`src/rtl/mcpu_pkg.sv`:
```
// ---------------------------------------------------------------------------
// mcpu_pkg
// Constants shared by the multi-cycle MIPS control unit and its datapath:
// opcodes, FSM state encodings, ALU operation codes, PC-source and
// register-destination selects, and the instruction classes used by the
// control sequencer.
// ---------------------------------------------------------------------------
package mcpu_pkg;

  // Opcodes (IR[31:26])
  localparam logic [5:0] OP_ADD   = 6'b000000;
  localparam logic [5:0] OP_SUB   = 6'b000001;
  localparam logic [5:0] OP_ADDIU = 6'b000010;
  localparam logic [5:0] OP_ANDI  = 6'b010000;
  localparam logic [5:0] OP_AND   = 6'b010001;
  localparam logic [5:0] OP_ORI   = 6'b010010;
  localparam logic [5:0] OP_OR    = 6'b010011;
  localparam logic [5:0] OP_XORI  = 6'b010100;
  localparam logic [5:0] OP_SLL   = 6'b011000;
  localparam logic [5:0] OP_SLTI  = 6'b100110;
  localparam logic [5:0] OP_SLT   = 6'b100111;
  localparam logic [5:0] OP_SW    = 6'b110000;
  localparam logic [5:0] OP_LW    = 6'b110001;
  localparam logic [5:0] OP_BEQ   = 6'b110100;
  localparam logic [5:0] OP_BNE   = 6'b110101;
  localparam logic [5:0] OP_BLTZ  = 6'b110110;
  localparam logic [5:0] OP_J     = 6'b111000;
  localparam logic [5:0] OP_JR    = 6'b111001;
  localparam logic [5:0] OP_JAL   = 6'b111010;
  localparam logic [5:0] OP_HALT  = 6'b111111;

  // Sequencer states
  typedef enum logic [2:0] {
    ST_IF     = 3'b000,
    ST_ID     = 3'b001,
    ST_EXE_LS = 3'b010,
    ST_MEM    = 3'b011,
    ST_WB_L   = 3'b100,
    ST_EXE_BR = 3'b101,
    ST_EXE_AL = 3'b110,
    ST_WB_AL  = 3'b111
  } state_e;

  // ALU operation codes
  localparam logic [2:0] ALU_ADD = 3'b000;
  localparam logic [2:0] ALU_SUB = 3'b001;
  localparam logic [2:0] ALU_SLL = 3'b010;
  localparam logic [2:0] ALU_OR  = 3'b011;
  localparam logic [2:0] ALU_AND = 3'b100;
  localparam logic [2:0] ALU_SLT = 3'b110;
  localparam logic [2:0] ALU_XOR = 3'b111;

  // Next-PC selects
  localparam logic [1:0] PC_SRC_SEQ    = 2'b00;
  localparam logic [1:0] PC_SRC_BRANCH = 2'b01;
  localparam logic [1:0] PC_SRC_RS     = 2'b10;
  localparam logic [1:0] PC_SRC_JUMP   = 2'b11;

  // Register-file write destination selects
  localparam logic [1:0] REG_DST_RA = 2'b00;
  localparam logic [1:0] REG_DST_RT = 2'b01;
  localparam logic [1:0] REG_DST_RD = 2'b10;

  // Instruction classes steering the sequencer
  typedef enum logic [2:0] {
    CLS_ALU    = 3'd0,
    CLS_LOAD   = 3'd1,
    CLS_STORE  = 3'd2,
    CLS_BRANCH = 3'd3,
    CLS_JUMP   = 3'd4,
    CLS_HALT   = 3'd5,
    CLS_NOP    = 3'd6
  } ins_class_e;

  // Branch decision from the opcode and the ALU zero flag. beq/bne use a
  // subtract; bltz uses slt rs,$0, so zero=0 means rs < 0.
  function automatic logic branch_taken(input logic [5:0] op, input logic zero);
    logic taken;
    taken = 1'b0;
    case (op)
      OP_BEQ:  taken = zero;
      OP_BNE:  taken = ~zero;
      OP_BLTZ: taken = ~zero;
      default: taken = 1'b0;
    endcase
    return taken;
  endfunction

endpackage

```
`src/rtl/multi_cycle_control_if.sv`:
```
// ---------------------------------------------------------------------------
// multi_cycle_control_if
// Bundle between the control unit (master) and the datapath (slave).
//   opcode, zero                 : datapath -> control
//   state                        : current sequencer state (debug)
//   pc_wre, pc_src               : PC write enable / next-PC select
//   ins_mem_rw, ir_wre           : instruction fetch and IR load
//   reg_wre, reg_dst, wr_reg_d_src : register-file write control
//   alu_src_a, alu_src_b, ext_sel, alu_op : ALU operand/operation control
//   m_rd, m_wr, db_data_src      : data-memory control and write-back mux
// ---------------------------------------------------------------------------
interface multi_cycle_control_if;
  import mcpu_pkg::*;

  logic [5:0] opcode;
  logic       zero;
  logic [2:0] state;
  logic       pc_wre;
  logic [1:0] pc_src;
  logic       ins_mem_rw;
  logic       ir_wre;
  logic       reg_wre;
  logic [1:0] reg_dst;
  logic       wr_reg_d_src;
  logic       alu_src_a;
  logic       alu_src_b;
  logic       ext_sel;
  logic [2:0] alu_op;
  logic       m_rd;
  logic       m_wr;
  logic       db_data_src;

  modport master (
    input  opcode, zero,
    output state, pc_wre, pc_src, ins_mem_rw, ir_wre, reg_wre, reg_dst,
           wr_reg_d_src, alu_src_a, alu_src_b, ext_sel, alu_op,
           m_rd, m_wr, db_data_src
  );

  modport slave (
    output opcode, zero,
    input  state, pc_wre, pc_src, ins_mem_rw, ir_wre, reg_wre, reg_dst,
           wr_reg_d_src, alu_src_a, alu_src_b, ext_sel, alu_op,
           m_rd, m_wr, db_data_src
  );

endinterface

```
`src/rtl/multi_cycle_control_decode.sv`:
```
// ---------------------------------------------------------------------------
// control_decode
// Purely combinational opcode decoder.
//   opcode_i    : IR[31:26]
//   cls_o       : instruction class for the sequencer
//   alu_op_o    : ALU operation
//   ext_sel_o   : 0 zero-extend, 1 sign-extend the immediate
//   alu_src_a_o : 1 selects zero-extended sa
//   alu_src_b_o : 1 selects the extended immediate
//   reg_dst_o   : write destination select
// Undefined opcodes decode as a nop.
// ---------------------------------------------------------------------------
module control_decode
  import mcpu_pkg::*;
(
  input  logic [5:0]  opcode_i,
  output ins_class_e  cls_o,
  output logic [2:0]  alu_op_o,
  output logic        ext_sel_o,
  output logic        alu_src_a_o,
  output logic        alu_src_b_o,
  output logic [1:0]  reg_dst_o
);

  // Opcode to class and static datapath selects
  always_comb begin
    cls_o       = CLS_NOP;
    alu_op_o    = ALU_ADD;
    ext_sel_o   = 1'b1;
    alu_src_a_o = 1'b0;
    alu_src_b_o = 1'b0;
    reg_dst_o   = REG_DST_RA;
    case (opcode_i)
      OP_ADD:   begin cls_o = CLS_ALU; reg_dst_o = REG_DST_RD; end
      OP_SUB:   begin cls_o = CLS_ALU; alu_op_o = ALU_SUB; reg_dst_o = REG_DST_RD; end
      OP_ADDIU: begin cls_o = CLS_ALU; alu_src_b_o = 1'b1; reg_dst_o = REG_DST_RT; end
      OP_AND:   begin cls_o = CLS_ALU; alu_op_o = ALU_AND; reg_dst_o = REG_DST_RD; end
      OP_ANDI:  begin
        cls_o = CLS_ALU; alu_op_o = ALU_AND; ext_sel_o = 1'b0;
        alu_src_b_o = 1'b1; reg_dst_o = REG_DST_RT;
      end
      OP_OR:    begin cls_o = CLS_ALU; alu_op_o = ALU_OR; reg_dst_o = REG_DST_RD; end
      OP_ORI:   begin
        cls_o = CLS_ALU; alu_op_o = ALU_OR; ext_sel_o = 1'b0;
        alu_src_b_o = 1'b1; reg_dst_o = REG_DST_RT;
      end
      OP_XORI:  begin
        cls_o = CLS_ALU; alu_op_o = ALU_XOR; ext_sel_o = 1'b0;
        alu_src_b_o = 1'b1; reg_dst_o = REG_DST_RT;
      end
      OP_SLL:   begin
        cls_o = CLS_ALU; alu_op_o = ALU_SLL; alu_src_a_o = 1'b1; reg_dst_o = REG_DST_RD;
      end
      OP_SLT:   begin cls_o = CLS_ALU; alu_op_o = ALU_SLT; reg_dst_o = REG_DST_RD; end
      OP_SLTI:  begin
        cls_o = CLS_ALU; alu_op_o = ALU_SLT; alu_src_b_o = 1'b1; reg_dst_o = REG_DST_RT;
      end
      OP_LW:    begin cls_o = CLS_LOAD;  alu_src_b_o = 1'b1; reg_dst_o = REG_DST_RT; end
      OP_SW:    begin cls_o = CLS_STORE; alu_src_b_o = 1'b1; end
      OP_BEQ:   begin cls_o = CLS_BRANCH; alu_op_o = ALU_SUB; end
      OP_BNE:   begin cls_o = CLS_BRANCH; alu_op_o = ALU_SUB; end
      OP_BLTZ:  begin cls_o = CLS_BRANCH; alu_op_o = ALU_SLT; end
      OP_J:     cls_o = CLS_JUMP;
      OP_JR:    cls_o = CLS_JUMP;
      OP_JAL:   cls_o = CLS_JUMP;
      OP_HALT:  cls_o = CLS_HALT;
      default:  cls_o = CLS_NOP;
    endcase
  end

endmodule

```
`src/rtl/multi_cycle_control.sv`:
```
// ---------------------------------------------------------------------------
// multi_cycle_control
// Multi-cycle MIPS control sequencer: steps IF/ID/EXE/MEM/WB per opcode and
// drives all datapath control for the current cycle.
//   clk   : rising-edge clock
//   rst_n : asynchronous active-low reset (state forced to IF)
//   bus   : master side of multi_cycle_control_if (opcode/zero in, controls out)
// All outputs are combinational from the state register and opcode; pc_src
// additionally follows zero in EXE_BR so the branch resolves in that cycle.
// ---------------------------------------------------------------------------
module multi_cycle_control
  import mcpu_pkg::*;
(
  input  logic                     clk,
  input  logic                     rst_n,
  multi_cycle_control_if.master    bus
);

  state_e     state_q;
  state_e     state_d;

  ins_class_e cls_s;
  logic [2:0] dec_alu_op_s;
  logic       dec_ext_sel_s;
  logic       dec_alu_src_a_s;
  logic       dec_alu_src_b_s;
  logic [1:0] dec_reg_dst_s;

  logic       pc_wre_s;
  logic [1:0] pc_src_s;
  logic       ins_mem_rw_s;
  logic       ir_wre_s;
  logic       reg_wre_s;
  logic [1:0] reg_dst_s;
  logic       wr_reg_d_src_s;
  logic       alu_src_a_s;
  logic       alu_src_b_s;
  logic [2:0] alu_op_s;
  logic       m_rd_s;
  logic       m_wr_s;
  logic       db_data_src_s;

  control_decode u_decode (
    .opcode_i    (bus.opcode),
    .cls_o       (cls_s),
    .alu_op_o    (dec_alu_op_s),
    .ext_sel_o   (dec_ext_sel_s),
    .alu_src_a_o (dec_alu_src_a_s),
    .alu_src_b_o (dec_alu_src_b_s),
    .reg_dst_o   (dec_reg_dst_s)
  );

  // State register; reset drops straight back to fetch
  always_ff @(posedge clk or negedge rst_n) begin
    if (!rst_n) begin
      state_q <= ST_IF;
    end else begin
      state_q <= state_d;
    end
  end

  // Next-state sequencing by instruction class
  always_comb begin
    state_d = ST_IF;
    case (state_q)
      ST_IF: state_d = ST_ID;
      ST_ID: begin
        case (cls_s)
          CLS_ALU:    state_d = ST_EXE_AL;
          CLS_LOAD:   state_d = ST_EXE_LS;
          CLS_STORE:  state_d = ST_EXE_LS;
          CLS_BRANCH: state_d = ST_EXE_BR;
          CLS_HALT:   state_d = ST_ID;   // parks here until reset
          CLS_JUMP:   state_d = ST_IF;
          CLS_NOP:    state_d = ST_IF;
          default:    state_d = ST_IF;
        endcase
      end
      ST_EXE_AL: state_d = ST_WB_AL;
      ST_WB_AL:  state_d = ST_IF;
      ST_EXE_BR: state_d = ST_IF;
      ST_EXE_LS: state_d = ST_MEM;
      ST_MEM: begin
        if (cls_s == CLS_LOAD) begin
          state_d = ST_WB_L;
        end else begin
          state_d = ST_IF;
        end
      end
      ST_WB_L:   state_d = ST_IF;
      default:   state_d = ST_IF;
    endcase
  end

  // Per-state control outputs; every write enable is tied to one final cycle
  always_comb begin
    pc_wre_s       = 1'b0;
    pc_src_s       = PC_SRC_SEQ;
    ins_mem_rw_s   = 1'b0;
    ir_wre_s       = 1'b0;
    reg_wre_s      = 1'b0;
    wr_reg_d_src_s = 1'b0;
    m_rd_s         = 1'b0;
    m_wr_s         = 1'b0;
    db_data_src_s  = 1'b0;

    // Static selects only follow the opcode once IR holds a valid instruction
    if (state_q != ST_IF) begin
      alu_op_s    = dec_alu_op_s;
      alu_src_a_s = dec_alu_src_a_s;
      alu_src_b_s = dec_alu_src_b_s;
      reg_dst_s   = dec_reg_dst_s;
    end else begin
      alu_op_s    = ALU_ADD;
      alu_src_a_s = 1'b0;
      alu_src_b_s = 1'b0;
      reg_dst_s   = REG_DST_RA;
    end

    case (state_q)
      ST_IF: begin
        ins_mem_rw_s = 1'b1;
        ir_wre_s     = 1'b1;
      end
      ST_ID: begin
        case (cls_s)
          CLS_JUMP: begin
            pc_wre_s = 1'b1;
            if (bus.opcode == OP_JR) begin
              pc_src_s = PC_SRC_RS;
            end else begin
              pc_src_s = PC_SRC_JUMP;
            end
            // jal links PC+4 into $31 in the same cycle it jumps
            if (bus.opcode == OP_JAL) begin
              reg_wre_s      = 1'b1;
              wr_reg_d_src_s = 1'b0;
            end else begin
              reg_wre_s      = 1'b0;
            end
          end
          CLS_NOP:  pc_wre_s = 1'b1;
          default:  pc_wre_s = 1'b0;
        endcase
      end
      ST_EXE_BR: begin
        pc_wre_s = 1'b1;
        if (branch_taken(bus.opcode, bus.zero)) begin
          pc_src_s = PC_SRC_BRANCH;
        end else begin
          pc_src_s = PC_SRC_SEQ;
        end
      end
      ST_MEM: begin
        if (cls_s == CLS_LOAD) begin
          m_rd_s = 1'b1;
        end else begin
          m_wr_s   = 1'b1;
          pc_wre_s = 1'b1;
        end
      end
      ST_WB_AL: begin
        pc_wre_s       = 1'b1;
        reg_wre_s      = 1'b1;
        wr_reg_d_src_s = 1'b1;
      end
      ST_WB_L: begin
        pc_wre_s       = 1'b1;
        reg_wre_s      = 1'b1;
        wr_reg_d_src_s = 1'b1;
        db_data_src_s  = 1'b1;
      end
      ST_EXE_AL: pc_wre_s = 1'b0;
      ST_EXE_LS: pc_wre_s = 1'b0;
      default:   pc_wre_s = 1'b0;
    endcase
  end

  assign bus.state        = state_q;
  assign bus.pc_wre       = pc_wre_s;
  assign bus.pc_src       = pc_src_s;
  assign bus.ins_mem_rw   = ins_mem_rw_s;
  assign bus.ir_wre       = ir_wre_s;
  assign bus.reg_wre      = reg_wre_s;
  assign bus.reg_dst      = reg_dst_s;
  assign bus.wr_reg_d_src = wr_reg_d_src_s;
  assign bus.alu_src_a    = alu_src_a_s;
  assign bus.alu_src_b    = alu_src_b_s;
  assign bus.ext_sel      = dec_ext_sel_s;
  assign bus.alu_op       = alu_op_s;
  assign bus.m_rd         = m_rd_s;
  assign bus.m_wr         = m_wr_s;
  assign bus.db_data_src  = db_data_src_s;

endmodule

```
`src/flat_wrapper.sv`:
```
// flat-port wrapper written by rule: the top's interface ports become plain ports
module multi_cycle_control_flat import mcpu_pkg::*;
  (clk, rst_n, bus_opcode, bus_zero, bus_state, bus_pc_wre, bus_pc_src, bus_ins_mem_rw, bus_ir_wre, bus_reg_wre, bus_reg_dst, bus_wr_reg_d_src, bus_alu_src_a, bus_alu_src_b, bus_ext_sel, bus_alu_op, bus_m_rd, bus_m_wr, bus_db_data_src);
  multi_cycle_control_if bus_i ();
  input  logic clk;
  input  logic rst_n;
  input wire logic [$bits(bus_i.opcode)-1:0] bus_opcode;
  input wire logic [$bits(bus_i.zero)-1:0] bus_zero;
  output wire logic [$bits(bus_i.state)-1:0] bus_state;
  output wire logic [$bits(bus_i.pc_wre)-1:0] bus_pc_wre;
  output wire logic [$bits(bus_i.pc_src)-1:0] bus_pc_src;
  output wire logic [$bits(bus_i.ins_mem_rw)-1:0] bus_ins_mem_rw;
  output wire logic [$bits(bus_i.ir_wre)-1:0] bus_ir_wre;
  output wire logic [$bits(bus_i.reg_wre)-1:0] bus_reg_wre;
  output wire logic [$bits(bus_i.reg_dst)-1:0] bus_reg_dst;
  output wire logic [$bits(bus_i.wr_reg_d_src)-1:0] bus_wr_reg_d_src;
  output wire logic [$bits(bus_i.alu_src_a)-1:0] bus_alu_src_a;
  output wire logic [$bits(bus_i.alu_src_b)-1:0] bus_alu_src_b;
  output wire logic [$bits(bus_i.ext_sel)-1:0] bus_ext_sel;
  output wire logic [$bits(bus_i.alu_op)-1:0] bus_alu_op;
  output wire logic [$bits(bus_i.m_rd)-1:0] bus_m_rd;
  output wire logic [$bits(bus_i.m_wr)-1:0] bus_m_wr;
  output wire logic [$bits(bus_i.db_data_src)-1:0] bus_db_data_src;
  assign bus_i.opcode = bus_opcode;
  assign bus_i.zero = bus_zero;
  assign bus_state = bus_i.state;
  assign bus_pc_wre = bus_i.pc_wre;
  assign bus_pc_src = bus_i.pc_src;
  assign bus_ins_mem_rw = bus_i.ins_mem_rw;
  assign bus_ir_wre = bus_i.ir_wre;
  assign bus_reg_wre = bus_i.reg_wre;
  assign bus_reg_dst = bus_i.reg_dst;
  assign bus_wr_reg_d_src = bus_i.wr_reg_d_src;
  assign bus_alu_src_a = bus_i.alu_src_a;
  assign bus_alu_src_b = bus_i.alu_src_b;
  assign bus_ext_sel = bus_i.ext_sel;
  assign bus_alu_op = bus_i.alu_op;
  assign bus_m_rd = bus_i.m_rd;
  assign bus_m_wr = bus_i.m_wr;
  assign bus_db_data_src = bus_i.db_data_src;
  multi_cycle_control u_core (.clk(clk), .rst_n(rst_n), .bus(bus_i));
endmodule
```
`config.mk`:
```
export PLATFORM = asap7
export DESIGN_NAME = multi_cycle_control_flat
export DESIGN_NICKNAME = d
export VERILOG_FILES = /design/src/rtl/mcpu_pkg.sv /design/src/rtl/multi_cycle_control_if.sv /design/src/rtl/multi_cycle_control_decode.sv /design/src/rtl/multi_cycle_control.sv /design/src/flat_wrapper.sv
export SDC_FILE = /design/constraint.sdc
export NUM_CORES = 1
export LEC_CHECK = 0
export ABC_CLOCK_PERIOD_IN_PS = 351
export BUFFER_PORTS_ARGS = -buffer_cell BUFx2_ASAP7_75t_R
export CORE_MARGIN = 0.75
export CORE_UTILIZATION = 56
export CORNER = TC
export CTS_BUF_LIST = BUFx4_ASAP7_75t_R BUFx8_ASAP7_75t_R BUFx16f_ASAP7_75t_R
export CTS_CLUSTER_DIAMETER = 40
export CTS_CLUSTER_SIZE = 8
export DETAILED_ROUTE_END_ITERATION = 8
export PLACE_DENSITY = 0.84
export SLEW_MARGIN = 5
export SYNTH_ARGS = -nofsm -noshare
export SYNTH_HDL_FRONTEND = slang
export SYNTH_SLANG_ARGS = --single-unit
```
`constraint.sdc`:
```
# times in ps, capacitances in fF
create_clock -name clk -period 351 [get_ports clk]
set_input_delay 52.65 -clock clk [delete_from_list [all_inputs] [get_ports clk]]
set_output_delay 52.65 -clock clk [all_outputs]
set_load 10 [all_outputs]
```
* After elaboration in Yosys (flattened, before gate mapping)
Cells that the tools add are included.
** Storage, ports and cells
- Input bits :: 9
- Register bits after elaboration :: 3
- Word-level logic and storage cells :: 85
** Operators by class
- Reduce and logical (&&, ||, !) cells :: 20
- Bitwise operators :: 1
- Equality and inequality tests :: 32
- Multiplexer cells :: 31
** Operators with widths (count)
- 6-bit == test, second input constant :: 11
- 3-bit case mux with 6 select lines :: 3
- 6-bit by 5-bit == test with 1-bit output, second input constant :: 6
- 3-bit == test, second input constant :: 7
- 1-bit 2-to-1 mux :: 18
- 3-bit OR reduction :: 6
- 3-bit by 2-bit == test with 1-bit output, second input constant :: 4
- 3-bit case mux with 4 select lines :: 1
- 2-bit OR reduction :: 6
- 6-bit OR reduction :: 2
- 11-bit OR reduction :: 1
- 2-bit case mux with 2 select lines :: 2
- 7-bit OR reduction :: 1
- 3-bit by 1-bit == test with 1-bit output, second input constant :: 2
- 6-bit by 1-bit == test with 1-bit output, second input constant :: 1
- 6-bit by 2-bit == test with 1-bit output, second input constant :: 1
- 3-bit logical NOT :: 2
- 6-bit logical NOT :: 1
- 3-bit 2-to-1 mux :: 2
- 2-bit 2-to-1 mux :: 2
- 1-bit case mux with 2 select lines :: 2
- 1-bit case mux with 3 select lines :: 1
- 3-bit nonzero test :: 1
- 1-bit NOT :: 1

* Depth between registers and ports, before layout
Gate-level depths: netlist of run 1.
- Word-level depth :: 7
- Gate-level depth with buffers :: 6
- Gate-level depth less buffers :: 5

* Hierarchy
From an unflattened synthesis of run 1, not the netlist that was laid out.
** Second synthesis, totals
- Cell total of the unflattened synthesis :: 132
- Area total of the unflattened synthesis :: 13.516 um^2
** By module, submodules not included
- control_decode :: cells an instance 72, instances 1, sequential area each 0.000 um^2, area each 6.984 um^2
- multi_cycle_control :: cells an instance 60, instances 1, sequential area each 1.137 um^2, area each 6.532 um^2

* Least setup slack after synthesis of run 1
No wires, ideal clock.
- Path type :: reg-to-output
- From :: register u_core.state_q[2], in the netlist u_core.bus.state[2]
- To :: output bus_reg_wre
- Setup slack :: 19.3 ps
- Buffers on the path :: 0
- Arrival time :: 279.1 ps
- Cell stages (with the launch flop) :: 6
- Cells stage by stage :: DFFASRHQNx1 -> INVx2 -> OR5x1 -> OR3x1 -> INVx3 -> AO32x2
** Between the ends
- Word-level cells in the longest chain between the ends :: 3
- Elaborated cells on any way between the ends :: 5
** Ends and longest elaborated chain
- from (decl) :: RTL line multi_cycle_control.sv:19 : state_e state_q;
- from (signal assigned) :: RTL line multi_cycle_control.sv:58 : state_q <= state_d;
- 3-bit == test :: RTL line multi_cycle_control.sv:120 : case (state_q)
- 2-bit OR reduction (no line)
- 1-bit case mux with 2 select lines * :: RTL line multi_cycle_control.sv:120
- to (decl) :: RTL line flat_wrapper.sv:14 : output wire logic [$bits(bus_i.reg_wre)-1:0] bus_reg_wre;
Mark *: on every way between the ends. The rest lies on a longest branch, timed or not.

* Worst setup path in the final report of run 1
Ends and elaborated chain as after synthesis.

==> results of run 1 <==
-- through the flow --
| step | setup WS, ps | instances | instance area, sq um | power [mW] | util, % |
|---|---|---|---|---|---|
| floorplan | 19.3 | 119 | 12.1 | 0.168 | - |
| global placement | 24.9 | 177 | 14.7 | 0.185 | 74.0 |
| detailed placement | 18.4 | 177 | 14.7 | 0.186 | 74.0 |
| CTS | 2.03 | 183 | 15.3 | 0.214 | 76.9 |
| global route | 0.661 | 183 | 15.3 | 0.221 | 77.1 |
| finish | 5.56 | 183 | 15.3 | 0.215 | 77.1 |
-- what timing repair did --
| action | 4_1_cts | 5_1_grt |
|---|---|---|
| setup endpoints to repair | 2 | 1 |
| endpoints found under the hold margin | 3 | 0 |
| setup buffers | 1 | 0 |
| gates resized for setup | 0 | 2 |
| hold buffers | 1 | 0 |
-- cell families after synthesis --
family                    share of synthesized area (%)
and+or+nand+nor                                    42.7
AOI/OAI and AO/OA                                  29.4
buffers and inverters                              14.1
xor gates and xnor gates                           3.99
DFF                                                9.43
other                                             0.363
-- synthesized netlist by cell type (all sizes together) --
library cell,instances,share of area (%)
OA21,11,9.3
OA211,2,1.9
AND4,4,3.4
AND2,9,7.0
TIEHI,1,0.36
AO21,12,8.7
AND5,1,0.97
OR5,3,2.9
NAND2,8,5.8
AO32,2,2.1
BUF,10,9.3
XNOR2,3,4.0
AOI21,4,3.9
AOI22,1,1.2
OR3,8,5.8
DFFASRHQN,3,9.4
AO221,1,1.2
NOR2,6,4.8
OR4,3,2.5
INV,11,4.8
OR2,3,2.2
AND3,10,7.3
AO22,1,1.1
-- routing by layer --
layer	global-route usage, %	vias to the layer above	share of wire [%]	wire, microns
M1	-	481	-	-
M2	23.3	614	37	102
M3	18.9	98	48	134
M4	2.74	18	11	31
M5	3.35	0	3.2	9
M6	0	0	0	0
M7	0	-	0	0
-- layout make-up --
type	instances	area (sq um)
Tie cell	3	0.131
Tap cell	32	0.933
Fill cell	128	4.53
Timing Repair Buffer	38	2.93
Multi-Input combinational cell	92	9.17
Clock buffer	4	0.408
Inverter	11	0.583
Sequential cell	3	1.14
-- final timing paths --
path	endpoint	slack, ps	cells after the start
max	bus_reg_wre	6	6
min reg2reg	u_core.bus.state[1]	85	2
max in group asynchronous	u_core.bus.state[1]	321	2
min in group clk	u_core.bus.state[0]	77	4
min	u_core.bus.state[0]	16	2
max reg2reg	u_core.bus.state[2]	132	5
-- power groups by stage --
stage | clock, mW | combinational [mW] | sequential [mW]
floorplan | 0 | 0.148 | 0.0195
global placement | 0 | 0.164 | 0.0208
detailed placement | 0 | 0.166 | 0.0208
CTS | 0.0259 | 0.169 | 0.0197
global route | 0.0268 | 0.175 | 0.0200
finish | 0.0259 | 0.169 | 0.0199
==> out/results.ini, run 1 <==
[sta]
post-route-period-util_pct=98.4
rsz0062_at_grt=false
tightest_slew_ps=51.5
period_needed_ps=345
report.final.slew_viol_count=0
hold_slack_ps=15.7
maxSlewHeadroom_pct=83.9
setup_viol=0
fin_skew_ps=1.09
timing.setup.tns_ps=0
fmax_mhz=2890
hold_viol_final=0

[synthesis]
synthCells=117
avgSynthCellArea_sq_um=0.103
synth.distinct_cells=32
synth-seq-area-share_pct=9.43
yosys_warnings=1
synth_seq_cells=3
synth_area_sq_um=12.1

[finish]
final_cell_mix=BUFx2, AO21x1, OA21x2
largest_reg_flops=3
final_common_cell=BUFx2
syn2layout_area_growth_pct=26.8
final_layout_size_suffix_gt1_share_pct=49.7
nNetsFinal=161
antenna_cells=0

[job]
max_cap_viol_count=0

[grt]
grt_usage_pct=9.90
grt_max_degree=14
grt_pass1_vias=1086
grt_pass1_wl_microns=465
grt.overflow.total=0

[run_status]
outcome=finished, final reports clean

[detailed_routing]
initialDrtViolationCount=1
wl_per_cell_microns=1.51
vias=1211
drc=0
drt-vias-per-instance=6.62
firstDrtPassIters=2
finalWirelength_microns=277
antenna_left=0

[setup_path]
critical_path_arrival_ps=293
cp-start-kind=register
critPathCaptureType=output pin
cpMaxStageDelayCell=DFFASRHQNx1
critPathRequiredTime_ps=298
r2r_start=u_core.bus.state[0]
cp_top_family=simple AND/OR/NAND/NOR gates
critical_path.max_fanout=8
cp_slowest_stage_delay_ps=64
crit_chain=INVx2 -> OR5x1 -> OR3x1 -> INVx3 -> AO32x2 -> BUFx2
cp.buffers_inverters=3
crit_type=register to output pin
crit_start=u_core.bus.state[2]

[clock_network]
cts_num_sinks=3
clk_path_buf_depth=2
clk_latency_ps=45
htreeDepth=1
clk_pin_slew_ps=10
cts-root-buf=BUFx4
cts_tree=done
cts_buffers=3

[pwr]
sw_frac_of_total_pct=58.6
peakVddDrop_mv=6.57
p_int_uw=89.0
netSwitchingPower_uw=126
p_seq_share_pct=9.3
clkPwrFrac_pct=12.0
p_leak_nw=13.9
power_frac_comb_pct=78.7
power_density_nw_per_um2=14100

[floorplan]
num_rows=16
ioPinCount=30
die_y_microns=6.14
initial_core_util_pct=60.8
die_area_sq_um=37.7
coreArea_sq_um=19.8
fp.dieW_microns=6.14

[placement]
place_congestion=0.523
dp_hpwl_microns=213
portBuffers=29

[min_path]
worstHoldPathType=input pin to async pin

No activity file was read; power rests on OpenSTA's default activity.
==> inputs of run 2 (changes only) <==
--- a/config.mk
+++ b/config.mk
@@ -7,6 +7,7 @@
 export LEC_CHECK = 0
 export ABC_CLOCK_PERIOD_IN_PS = 351
 export BUFFER_PORTS_ARGS = -buffer_cell BUFx2_ASAP7_75t_R
+export CAP_MARGIN = 10
 export CORE_MARGIN = 0.75
 export CORE_UTILIZATION = 56
 export CORNER = TC
@@ -14,6 +15,7 @@
 export CTS_CLUSTER_DIAMETER = 40
 export CTS_CLUSTER_SIZE = 8
 export DETAILED_ROUTE_END_ITERATION = 8
+export GPL_TIMING_DRIVEN = 0
 export PLACE_DENSITY = 0.84
 export SLEW_MARGIN = 5
 export SYNTH_ARGS = -nofsm -noshare
==> out/results.ini, run 2 (synthesized netlist as in run 1, its figures left out) <==
[sta]
hold_viol_final=0
fin_ws_ps=8.38
tightest_slew_ps=53.0
fmax_mhz=2920
report.final.slew_viol_count=0
post-route-period-util_pct=97.6
hold_slack_ps=15.2
period_needed_ps=343
rsz0062_at_grt=false
setup_viol=0
fin_skew_ps=0.783
maxSlewHeadroom_pct=83.4
timing.setup.tns_ps=0

[detailed_routing]
wl_per_cell_microns=1.45
drc=0
m4_wirelength_microns=32
firstDrtPassIters=2
drt-vias-per-instance=6.45
antenna_left=0
dr_wl_m3_microns=130
vias=1200
finalWirelength_microns=270
initialDrtViolationCount=29
m2_length_microns=99

[clock_network]
clk_latency_ps=44
cts_num_sinks=3
cts-root-buf=BUFx4
cts_buffers=3
clk_pin_slew_ps=10
cts_tree=done
htreeDepth=1
clk_path_buf_depth=2

[placement]
dp_hpwl_microns=212
dpl.cell_count=180
placed_area_sq_um=15.2
portBuffers=29
place_congestion=0.513
post-place-ws_ps=30.8

[setup_path]
regToRegSetupSlack_ps=155
cp.depth=6
ff2ff_path_depth=4
crit_start=u_core.bus.state[2]
cp-start-kind=register
critPathRequiredTime_ps=298
critPathCaptureType=output pin
cpMaxStageDelayCell=DFFASRHQNx1
r2r_end=u_core.bus.state[2]
r2r_start=u_core.bus.state[0]
crit_type=register to output pin
crit_end=bus_reg_wre
cp.buffers_inverters=3
cp_top_family=simple AND/OR/NAND/NOR gates
critical_path_arrival_ps=290
critical_path.max_fanout=8
crit_chain=INVx2 -> OR5x1 -> OR3x1 -> INVx3 -> AO32x2 -> BUFx3
cp_slowest_stage_delay_ps=68

[grt]
grt_pass1_wl_microns=459
grt_pass1_vias=1135
grt_max_degree=11
grt.overflow.total=0
grt_usage_pct=9.65

[finish]
fin_util_pct=79.9
largest_reg_flops=3
nNetsFinal=164
instances_no_fill=186
final_layout_size_suffix_gt1_share_pct=50.6
seq_area_sq_um=1.14
final_cell_mix=BUFx2, AO21x1, OA21x2
antenna_cells=0
fillers=128
final_area_sq_um=15.8
multi_input_area_sq_um=9.17
final_common_cell=BUFx2
syn2layout_area_growth_pct=31.4

[floorplan]
initial_core_util_pct=60.8
coreArea_sq_um=19.8
ioPinCount=30
die_area_sq_um=37.7
num_rows=16
die_y_microns=6.14
fp.dieW_microns=6.14

[run_status]
outcome=finished, final reports clean

[min_path]
worstHoldPathType=input pin to async pin

[pwr]
peakVddDrop_mv=6.32
power_density_nw_per_um2=14100
p_leak_nw=14.9
design_power_total_uw=224

[job]
max_cap_viol_count=0

## run 2: changes by cell type in the layout (fill, tap and decap cells not counted), sizes merged
cell | previous run | this run
BUF | 42 | 45
## run 2: what timing repair did
item                                   in CTS  in global routing
pin swaps                                   0                  3
setup endpoints to repair                   2                  2
hold buffers                                1                  0
endpoints found under the hold margin       3                  0
setup buffers                               1                  0
resized for setup                           1                  3
## run 2: worst min-delay path by stage
stage | from | to | slack, ps | cells past startpoint
floorplan | rst_n | u_core.bus.state[0] | 31 | 0
global placement | rst_n | u_core.bus.state[1] | 46 | 1
detailed placement | rst_n | u_core.bus.state[2] | 46 | 1
CTS | rst_n | u_core.bus.state[1] | 15 | 2
global route | rst_n | u_core.bus.state[1] | 15 | 2
finish | rst_n | u_core.bus.state[1] | 15 | 2
## run 2: report_power, final
group | internal, mW | total [mW] | switching (mW)
logic | 0.0620 | 0.179 | 0.117
clock network | 0.0201 | 0.0253 | 0.00524
registers | 0.0155 | 0.0195 | 0.00406
total | 0.0976 | 0.224 | 0.127
## run 2: layout make-up
cell class	count	share of cell area, %
Buffer	10	7.08
Clock buffer	4	2.58
Inverter	11	3.68
Multi-Input combinational cell	92	57.9
Sequential cell	3	7.18
Tap cell	32	5.89
Tie cell	3	0.828
Timing Repair Buffer	31	14.9
## run 2: metal layers
layer  part of all wire, %  vias up  track usage (%)
M6                       0        0                0
M5                     3.0        0             2.85
M2                      37      601             22.5
M4                      12       17             1.91
M3                      48       95             19.5
M1                       -      487                -
M7                       0        -                0
==> inputs of run 3 (changes only) <==
--- a/config.mk
+++ b/config.mk
@@ -8,15 +8,18 @@
 export ABC_CLOCK_PERIOD_IN_PS = 351
 export BUFFER_PORTS_ARGS = -buffer_cell BUFx2_ASAP7_75t_R
 export CAP_MARGIN = 10
+export CELL_PAD_IN_SITES_DETAIL_PLACEMENT = 1
+export CELL_PAD_IN_SITES_GLOBAL_PLACEMENT = 2
+export CORE_ASPECT_RATIO = 1.4
 export CORE_MARGIN = 0.75
-export CORE_UTILIZATION = 56
+export CORE_UTILIZATION = 32
 export CORNER = TC
 export CTS_BUF_LIST = BUFx4_ASAP7_75t_R BUFx8_ASAP7_75t_R BUFx16f_ASAP7_75t_R
 export CTS_CLUSTER_DIAMETER = 40
 export CTS_CLUSTER_SIZE = 8
 export DETAILED_ROUTE_END_ITERATION = 8
 export GPL_TIMING_DRIVEN = 0
-export PLACE_DENSITY = 0.84
+export PLACE_DENSITY = 0.83
 export SLEW_MARGIN = 5
 export SYNTH_ARGS = -nofsm -noshare
 export SYNTH_HDL_FRONTEND = slang
==> out/results.ini, run 3 (synthesized netlist as in run 1, its figures left out) <==
[run_status]
outcome=finished, final reports clean

[clock_network]
cts_buffers=3
cts-root-buf=BUFx4
cts_tree=done
clk_latency_ps=44
clk_pin_slew_ps=10
cts_num_sinks=3
clk_path_buf_depth=2
htreeDepth=1

[pwr]
peakVddDrop_mv=4.75
p_leak_nw=14.9
power_density_nw_per_um2=13700

[floorplan]
ioPinCount=30
coreArea_sq_um=36.0
num_rows=26
fp.dieW_microns=6.69
die_area_sq_um=58.6
initial_core_util_pct=33.5
die_y_microns=8.76

[setup_path]
regToRegSetupSlack_ps=156
crit_chain=BUFx6f -> INVx5 -> OR5x1 -> OR3x1 -> AO21x1 -> NAND2x1 -> BUFx6f
cpMaxStageDelayCell=DFFASRHQNx1
cp_common_cell=BUFx6f
cp-start-kind=register
ff2ff_path_depth=4
r2r_end=u_core.bus.state[2]
critical_path.max_fanout=9
critPathCaptureType=output pin
crit_type=register to output pin
critical_path_arrival_ps=287
r2r_start=u_core.bus.state[0]
cp_slowest_stage_delay_ps=57
critPathRequiredTime_ps=298

[grt]
grt_pass1_wl_microns=544
grt_pass1_vias=1281
grt_usage_pct=7.21
grt_max_degree=11
grt.overflow.total=0

[sta]
hold_slack_ps=14.4
report.final.slew_viol_count=0
setup_viol=0
tightest_slew_ps=56.3
period_needed_ps=339
maxSlewHeadroom_pct=82.4
post-route-period-util_pct=96.7
fmax_mhz=2950
timing.setup.tns_ps=0
rsz0062_at_grt=false
hold_viol_final=0
fin_skew_ps=0.742

[detailed_routing]
antenna_left=0
firstDrtPassIters=2
dr_wl_m3_microns=172
drt-vias-per-instance=5.84
vias=1203
initialDrtViolationCount=25
m2_length_microns=109
m4_wirelength_microns=19
drc=0
finalWirelength_microns=317
wl_per_cell_microns=1.54

[placement]
portBuffers=29
dp_hpwl_microns=254
place_congestion=0.467

[finish]
nNetsFinal=164
largest_reg_flops=3
antenna_cells=0
final_common_cell=BUFx2
syn2layout_area_growth_pct=36.3
final_layout_size_suffix_gt1_share_pct=50.6
final_cell_mix=BUFx2, AO21x1, OA21x2

[min_path]
worstHoldPathType=input pin to async pin

[job]
max_cap_viol_count=0

run 3: cell counts in the layout (fill, tap and decap cells not counted):
Identical to the previous run, type by type.
run 3: worst max-delay path, delay by kind of cell (launching register included):
family	cells	cell delay [ps]
and+or+nand+nor	3	94
buffers and inverters	3	59
DFF	1	57
AOI/OAI and AO/OA	1	29
run 3: timing repair:
item                       in CTS  in global routing
setup endpoints to repair       2                  2
setup buffers                   1                  0
pin swaps                       0                  1
hold endpoints to repair        3                  0
hold buffers                    1                  0
resized for setup               0                  4
cloned                          0                  0
run 3: worst max-delay path by stage:
stage / startpoint / to / cells past startpoint
finish: u_core.bus.state[1] / bus_pc_src[0] / 7
global route: u_core.bus.state[1] / bus_pc_src[0] / 7
CTS: u_core.bus.state[1] / bus_pc_src[0] / 7
detailed placement: bus_opcode[0] / bus_pc_src[0] / 7
global placement: bus_opcode[0] / bus_pc_src[0] / 7
floorplan: u_core.bus.state[2] / bus_reg_wre / 5
run 3: metal layers:
| layer | up-vias | part of all wire, % | GRT usage, % |
|---|---|---|---|
| M7 | - | 0 | 0 |
| M6 | 0 | 0 | 0 |
| M5 | 0 | 5.0 | 2.76 |
| M4 | 22 | 6.0 | 1.95 |
| M3 | 52 | 54 | 16.2 |
| M2 | 642 | 34 | 13.5 |
| M1 | 487 | - | - |
run 3: power by group:
| part | switching, mW | internal, mW |
|---|---|---|
| clock | 0.00544 | 0.0201 |
| combinational | 0.119 | 0.0620 |
| sequential | 0.00370 | 0.0155 |
run 3: layout make-up:
class,instances,area (sq um)
Inverter,11,0.583
Tie cell,3,0.131
Tap cell,52,1.52
Multi-Input combinational cell,92,9.17
Sequential cell,3,1.14
Clock buffer,4,0.408
Timing Repair Buffer,31,2.36
Fill cell,287,19.6
Buffer,10,1.12
run 3: through the flow:
stage	setup slack [ps]	power, mW	std cells	cell area (sq um)	utilization (%)
after CTS	0.748	0.226	206	16.3	45.4
final	11.5	0.225	206	16.4	45.6
after global routing	2.64	0.233	206	16.4	45.6
after detailed placement	28.1	0.198	200	15.8	43.8
after floorplan	19.3	0.168	119	12.1	-
after global placement	29.0	0.198	200	15.8	43.8
